$ cat config.mk
export PLATFORM = ihp-sg13g2
export DESIGN_NAME = ks_pipelined_subtractor_flat
export DESIGN_NICKNAME = d
export VERILOG_FILES = /design/src/rtl/ks_pipelined_subtractor_if.sv /design/src/rtl/ks_pipelined_subtractor.sv /design/src/flat_wrapper.sv
export SDC_FILE = /design/constraint.sdc
export NUM_CORES = 2
export LEC_CHECK = 0
export ABC_CLOCK_PERIOD_IN_PS = 1600
export BUFFER_PORTS_ARGS = -buffer_cell sg13g2_buf_2
export CAP_MARGIN = 20
export CORE_ASPECT_RATIO = 1.1
export CORE_MARGIN = 25
export CORE_UTILIZATION = 60
export DETAILED_ROUTE_END_ITERATION = 6
export GPL_TIMING_DRIVEN = 1
export PLACE_DENSITY_LB_ADDON = 0.12
export SETUP_SLACK_MARGIN = 0.02
export SLEW_MARGIN = 20
export SYNTH_ARGS = -nofsm -noshare
export SYNTH_HDL_FRONTEND = slang
export SYNTH_SLANG_ARGS = --single-unit
$ cat constraint.sdc
create_clock -name clk -period 1.6 [get_ports clk]
set_clock_uncertainty 0.1 [all_clocks]
set_input_delay 0.32 -clock clk [delete_from_list [all_inputs] [get_ports clk]]
set_output_delay 0.32 -clock clk [all_outputs]
set_load 0.02 [all_outputs]
$ cat src/rtl/ks_pipelined_subtractor_if.sv
// Operand/result handshake bundle for ks_pipelined_subtractor.
// The master drives operands and out_ready; the slave (the subtractor) returns the result.
interface ks_pipelined_subtractor_if #(
   parameter int N = 64
);
   logic         in_valid;
   logic         in_ready;
   logic [N-1:0] a;
   logic [N-1:0] b;
   logic         out_valid;
   logic         out_ready;
   logic [N-1:0] diff;
   logic         borrow;
   logic         overflow;
   logic         zero;

   modport master (
      output in_valid, a, b, out_ready,
      input  in_ready, out_valid, diff, borrow, overflow, zero
   );

   modport slave (
      input  in_valid, a, b, out_ready,
      output in_ready, out_valid, diff, borrow, overflow, zero
   );
endinterface

$ cat src/rtl/ks_pipelined_subtractor.sv
// Pipelined Kogge-Stone subtractor: diff = a + ~b + 1, one register per prefix level.
// A single global advance freezes every stage together, so bubbles are never compressed.
module ks_pipelined_subtractor #(
   parameter int N = 64
) (
   input  logic                   clk,
   input  logic                   rst_n,
   ks_pipelined_subtractor_if.slave bus
);
   localparam int L = $clog2(N);

   logic adv;

   logic [N-1:0] g_in;
   logic [N-1:0] p_in;

   // g_p[k]/p_p[k] hold the prefix terms after level k (k = 0 is the preprocess stage)
   logic [L:0][N-1:0]   g_d,  g_p;
   logic [L-1:0][N-1:0] p_d,  p_p;
   logic [L:0][N-1:0]   psum_d, psum_p;
   logic [L:0]          a_msb_d, a_msb_p;
   logic [L:0]          b_msb_d, b_msb_p;
   logic [L:0]          vld_d, vld_p;

   logic [N-1:0] carry;
   logic [N-1:0] diff_d;
   logic         borrow_d;
   logic         overflow_d;
   logic         zero_d;

   logic [N-1:0] diff_po;
   logic         out_valid_po;
   logic         borrow_po;
   logic         overflow_po;
   logic         zero_po;

   assign adv          = ~out_valid_po | bus.out_ready;
   assign bus.in_ready = adv;

   // S0: generate/propagate for a + ~b, carry-in of 1 folded into bit 0
   assign p_in = ~(bus.a ^ bus.b);
   assign g_in = (bus.a & ~bus.b) | {{(N-1){1'b0}}, p_in[0]};

   assign g_d[0]   = g_in;
   assign p_d[0]   = p_in;
   assign psum_d   = {psum_p[L-1:0], p_in};
   assign a_msb_d  = {a_msb_p[L-1:0], bus.a[N-1]};
   assign b_msb_d  = {b_msb_p[L-1:0], bus.b[N-1]};
   assign vld_d    = {vld_p[L-1:0], bus.in_valid};

   // S1..SL: black cell at every position; bits below the span see a zero shifted G
   for (genvar k = 1; k <= L; k++) begin : g_lvl
      localparam int D = 1 << (k - 1);
      assign g_d[k] = g_p[k-1] | (p_p[k-1] & {g_p[k-1][N-1-D:0], {D{1'b0}}});
      if (k < L) begin : g_prop
         assign p_d[k] = {p_p[k-1][N-1:D] & p_p[k-1][N-1-D:0], p_p[k-1][D-1:0]};
      end
   end

   // SO: carry into bit i is the group generate of bits [i-1:0]
   assign carry      = {g_p[L][N-2:0], 1'b1};
   assign diff_d     = psum_p[L] ^ carry;
   assign borrow_d   = ~g_p[L][N-1];
   assign overflow_d = (a_msb_p[L] ^ b_msb_p[L]) & (diff_d[N-1] ^ a_msb_p[L]);
   assign zero_d     = ~|diff_d;

   always_ff @(posedge clk or negedge rst_n) begin
      if (!rst_n) begin
         g_p          <= '0;
         p_p          <= '0;
         psum_p       <= '0;
         a_msb_p      <= '0;
         b_msb_p      <= '0;
         vld_p        <= '0;
         diff_po      <= '0;
         out_valid_po <= 1'b0;
         borrow_po    <= 1'b0;
         overflow_po  <= 1'b0;
         zero_po      <= 1'b0;
      end else if (adv) begin
         g_p          <= g_d;
         p_p          <= p_d;
         psum_p       <= psum_d;
         a_msb_p      <= a_msb_d;
         b_msb_p      <= b_msb_d;
         vld_p        <= vld_d;
         diff_po      <= diff_d;
         out_valid_po <= vld_p[L];
         borrow_po    <= borrow_d;
         overflow_po  <= overflow_d;
         zero_po      <= zero_d;
      end
   end

   assign bus.out_valid = out_valid_po;
   assign bus.diff      = diff_po;
   assign bus.borrow    = borrow_po;
   assign bus.overflow  = overflow_po;
   assign bus.zero      = zero_po;
endmodule

$ cat src/flat_wrapper.sv
// flat-port wrapper written by rule: the top's interface ports become plain ports
module ks_pipelined_subtractor_flat 
#(
   parameter int N = 64
)
  (clk, rst_n, bus_in_valid, bus_a, bus_b, bus_out_ready, bus_in_ready, bus_out_valid, bus_diff, bus_borrow, bus_overflow, bus_zero);
  ks_pipelined_subtractor_if #(.N(N)) bus_i ();
  input  logic clk;
  input  logic rst_n;
  input wire logic [$bits(bus_i.in_valid)-1:0] bus_in_valid;
  input wire logic [$bits(bus_i.a)-1:0] bus_a;
  input wire logic [$bits(bus_i.b)-1:0] bus_b;
  input wire logic [$bits(bus_i.out_ready)-1:0] bus_out_ready;
  output wire logic [$bits(bus_i.in_ready)-1:0] bus_in_ready;
  output wire logic [$bits(bus_i.out_valid)-1:0] bus_out_valid;
  output wire logic [$bits(bus_i.diff)-1:0] bus_diff;
  output wire logic [$bits(bus_i.borrow)-1:0] bus_borrow;
  output wire logic [$bits(bus_i.overflow)-1:0] bus_overflow;
  output wire logic [$bits(bus_i.zero)-1:0] bus_zero;
  assign bus_i.in_valid = bus_in_valid;
  assign bus_i.a = bus_a;
  assign bus_i.b = bus_b;
  assign bus_i.out_ready = bus_out_ready;
  assign bus_in_ready = bus_i.in_ready;
  assign bus_out_valid = bus_i.out_valid;
  assign bus_diff = bus_i.diff;
  assign bus_borrow = bus_i.borrow;
  assign bus_overflow = bus_i.overflow;
  assign bus_zero = bus_i.zero;
  ks_pipelined_subtractor #(.N(N)) u_core (.clk(clk), .rst_n(rst_n), .bus(bus_i));
endmodule
* Word-level counts from Yosys, hierarchy flattened
Cells that the tools add are included.
Storage, ports and cells: register bits after elaboration 1305, bits of input ports 132
Operators by class: bitwise logic cells 29, reduce and logical (&&, ||, !) cells 2
Operators with widths (count):
- bitwise AND 64 bit | 7
- OR 64 bit | 6
- inverter 64 bit | 2
- XOR 64 bit | 2
- OR 64 x 1 -> 64 bit | 1
- OR reduction 64 bit | 1
- bitwise AND 63 bit | 1
- bitwise AND 62 bit | 1
- bitwise AND 60 bit | 1
- bitwise AND 56 bit | 1
- bitwise AND 48 bit | 1
- inverter 1 bit | 2
- XOR 1 bit | 2
- bitwise AND 1 bit | 1
- zero test 1 bit | 1
- OR 1 bit | 1

* Logic depth before layout (Yosys ltp)
word-level depth 3, depth in mapped cells 8, depth with buffers taken out 6

* Worst setup path after synthesis
Ideal clock, no wire load.
path kind input -> output, start point in bus_out_ready, end point out bus_in_ready, data arrival time 0.768 ns, required time 1.180 ns, path slack 0.412 ns, stages on the path 6, buffers on the path 4, path through nor2b_2 -> buf_4 -> inv_8 -> buf_8 -> buf_4 -> buf_4
On the way: cells in the longest elaborated chain, start to end 1
RTL lines:
- from (decl) | line flat_wrapper.sv:13 | input wire logic [$bits(bus_i.out_ready)-1:0] bus_out_ready;
- OR 1 bit | line ks_pipelined_subtractor.sv:37 | assign adv = ~out_valid_po | bus.out_ready;
- to (decl) | line flat_wrapper.sv:14 | output wire logic [$bits(bus_i.in_ready)-1:0] bus_in_ready;
Every way passes these cells.

* Worst setup path in the final report
start point reg u_core.out_valid_po, in the netlist u_core.bus.out_valid, end point reg u_core.zero_po, in the netlist u_core.bus.zero
On the way: cells in the longest elaborated chain, start to end 2
RTL lines:
- from (decl) | line ks_pipelined_subtractor.sv:32 | logic out_valid_po;
- from (signal assigned) | line ks_pipelined_subtractor.sv:88 | out_valid_po <= vld_p[L];
- inverter 1 bit | line ks_pipelined_subtractor.sv:37
- OR 1 bit | line ks_pipelined_subtractor.sv:37
- to (signal assigned) | line ks_pipelined_subtractor.sv:91 | zero_po <= zero_d;
- to (decl) | line ks_pipelined_subtractor.sv:35 | logic zero_po;
Every way passes these cells. A chain may end at the register's enable or synchronous reset.

==> results.yml <==
timing:
  max-slew-margin-rel_pct: 88.9
  finalHoldViolCount: 0
  fin_hold_ws_ns: 0.0699
  timing.fmax_ghz: 0.642
  worstMarginPinSlew_ns: 0.278
  report.final.slew_viol_count: 0
  tns_ns: 0
  drv_fanout: 1
  setup_violations: 0
  rsz0062_at_grt: "true"
  layout_min_cycle_time_ns: 1.56
  period_share_pct: 97.3
pwr:
  p_leak_nw: 3710
  power.density_nw_per_um2: 1000
  finalPower_w: 0.111
  p_int_w: 0.0870
  power_frac_seq_pct: 59.1
  p_comb_share_pct: 15.6
  vdd_drop_max_v: 0.0169
  pwr-share-clk_pct: 25.3
  power.switching_w: 0.0244
  p_sw_share_pct: 21.9
critical_path:
  cp-start-kind: "flop"
  end_kind: "flop"
  cp_top_family: "buffers and inverters"
  worst-path-max-fanout: 8
  slowest_stage: "dfrbpq_2"
  critPathArrivalTime_ns: 1.74
  worstPathCellList: "nor2b_2, buf_8, inv_16, buf_1, buf_4, buf_4, buf_1, nand2_1, nor4_2, nand3_1, o21ai_1"
  worstPathRequired_ns: 1.79
  max_stage_delay_ns: 0.18
  critPathKind: "reg -> reg"
  crit_buf_inv: 6
floorplanning:
  die_w_um: 427
  start_util_pct: 60.5
  fp.dieH_um: 464
  nWellTaps: 0
  core_area_um2: 155000
  ios: 201
  rows: 109
  die_area_um2: 198000
synth:
  ys_ff_latch: 1243
  ys_top_cells_by_count: "dfrbpq_1, o21ai_1, mux2_1, a21oi_1, nand2_1"
  synth.avg_cell_area_um2: 21.5
  syn_inst: 4349
  netlist_area_um2: 93700
  synth.yosys.seq_area_share_pct: 65.0
  ys_warn_count: 1
  yosysTopAreaCell: "dfrbpq_1"
  yosysMostFrequentCell: "dfrbpq_1"
  ys_types: 23
  ys.flop_type: "dfrbpq_1"
  synthTopCellsByArea: "dfrbpq_1, mux2_1, o21ai_1, a21oi_1, nand2_1"
  synth_top_area_share_pct: 65.0
  syn_nets: 4481
cells_and_area:
  drive_gt1_share_pct: 13.4
  layout.nets: 5485
  multiInputGateArea_um2: 27300
  n_fill_cell: 6140
  n_antenna_cell: 0
  postLayoutCellArea_um2: 111000
  seq_area_um2: 60900
  stdcell_count: 5356
  area_delta_synth_final_pct: 18.9
drt:
  drt_first_pass_iters: 5
  vias: 33978
  antenna_left: 0
  wl_per_cell_um: 32.2
  drt_iter0_markers: 1723
  drcViolationCount: 0
  wl_mm: 173
  viasPerCell: 6.34
run_status:
  status: "finished with violations"
  violations: "fanout limit"
grt:
  use_metal2_pct: 26.1
  grt_pass1_vias: 36191
  metal3_usage_pct: 18.8
  grt_overflow: 0
  grt_use_total_pct: 11.1
  antenna_found_initial: 0
  grt_most_used_layer: "Metal2"
  grtUsagemetal4_pct: 0.216
  grt_pass1_wl_mm: 262
  grt_max_degree: 17
clock_network:
  worst_skew_pair.late_latency_ns: 0.41
  numCtsBuffers: 205
  cts_tree: "done"
  clk_pin_slew_ns: 0.02
  clockBufferDepth: 4
  cts.sinks: 1243
  htree_levels: 5
  cts_root_buffer: "buf_16"
min_path:
  hold_class: "in -> reg"
flow_run:
  max_cap_viol_count: 0
placement:
  dp_hpwl_mm: 131
  place_area_um2: 98400
  place_congestion: 0.513
  placed_cells: 4948
  placement.io_buffers: 200
## stage by stage
step,worst slack (ns),util (%)
after floorplan,0.412,-
after global placement,0.0796,63.5
after detailed placement,-0.171,63.6
after CTS,-0.0430,71.9
after global routing,-0.0741,71.9
final,0.0428,71.9
## power groups by stage
stage,clock network (W),logic [W],registers [W]
CTS,0.0283,0.0173,0.0661
finish,0.0282,0.0174,0.0659
detailed placement,0,0.0168,0.0664
global placement,0,0.0164,0.0663
floorplan,0,0.0129,0.0628
global route,0.0294,0.0192,0.0672
## worst register-to-register path, stage delays in order, from the launching register on
cell and delay [ns]:
dfrbpq_2 0.18, nor2b_2 0.09, buf_8 0.10, inv_16 0.04
buf_1 0.14, buf_4 0.15, buf_4 0.13, buf_1 0.08
nand2_1 0.06, nor4_2 0.12, nand3_1 0.13, o21ai_1 0.10
## per-layer routing
metal | vias up | wire [um] | part of all wire (%)
Metal1 | 17877 | - | -
Metal2 | 15520 | 88200 | 51
Metal3 | 567 | 80100 | 46
Metal4 | 14 | 4110 | 2.4
Metal5 | - | 121 | 0.070
## final cells by class
cell class / instances / share of cell area [%]
timing repair buffer: 1086 / 11.0
sequential: 1243 / 54.7
multi-input combinational: 2557 / 24.5
clock buffer: 210 / 8.55
inverter: 260 / 1.30
## path summary, 6_finish.rpt
kind                                       to  depth (start not counted)  slack (ns)                 start
hold reg to reg             u_core.bus.borrow                          1        0.18       u_core.g_p[447]
max in group asynchronous     u_core.g_p[223]                          5        0.52                 rst_n
min in group asynchronous  u_core.psum_d[108]                          1        0.16                 rst_n
setup reg to reg              u_core.bus.zero                         11        0.04  u_core.bus.out_valid
hold / removal              u_core.psum_d[99]                          3        0.07             bus_b[35]
setup / recovery              u_core.bus.zero                         11        0.04  u_core.bus.out_valid
## kinds of logic (layout without fill, tap and decap cells)
kind of cell	Yosys count	after routing	synth area share [%]
DFF	1243	1243	65.0
and+or+nand+nor	866	866	7.45
AOI/OAI and AO/OA	1095	1095	10.6
xor gates and xnor gates	127	127	1.97
muxes	469	469	9.09
buffers and inverters	549	1556	5.89
## placed cells by master, fill, tap and decap left out, types with 191 or more instances in the layout
master | netlist | routed
dfrbpq_1 | 1243 | 1242
o21ai_1 | 645 | 645
mux2_1 | 468 | 468
a21oi_1 | 450 | 450
buf_1 | 61 | 392
nand2_1 | 391 | 391
buf_2 | 27 | 379
inv_1 | 259 | 259
nand3_1 | 259 | 259
buf_16 | 1 | 219
dlygate4sd3_1 | 0 | 191
## state kept, by name, indices dropped and copies added, names as in the netlist
register              flops
u_core.g_p              385
u_core.psum_d           380
u_core.p_p              258
u_core.bus.diff          64
u_core.psum_p            64
u_core.carry             63
u_core.a_msb_p            7
u_core.b_msb_p            7
u_core.vld_p              7
u_core.p_d                4
u_core.bus.borrow         1
u_core.bus.out_valid      1
u_core.bus.overflow       1
u_core.bus.zero           1
## repair_timing
item,4_1_cts,5_1_grt
pin swaps,0,1
hold buffers,191,0
setup endpoints to repair,47,335
resized for setup,22,38
setup buffers,7,0
endpoints found under the hold margin,128,0
Power figures use the tool's default switching activity.
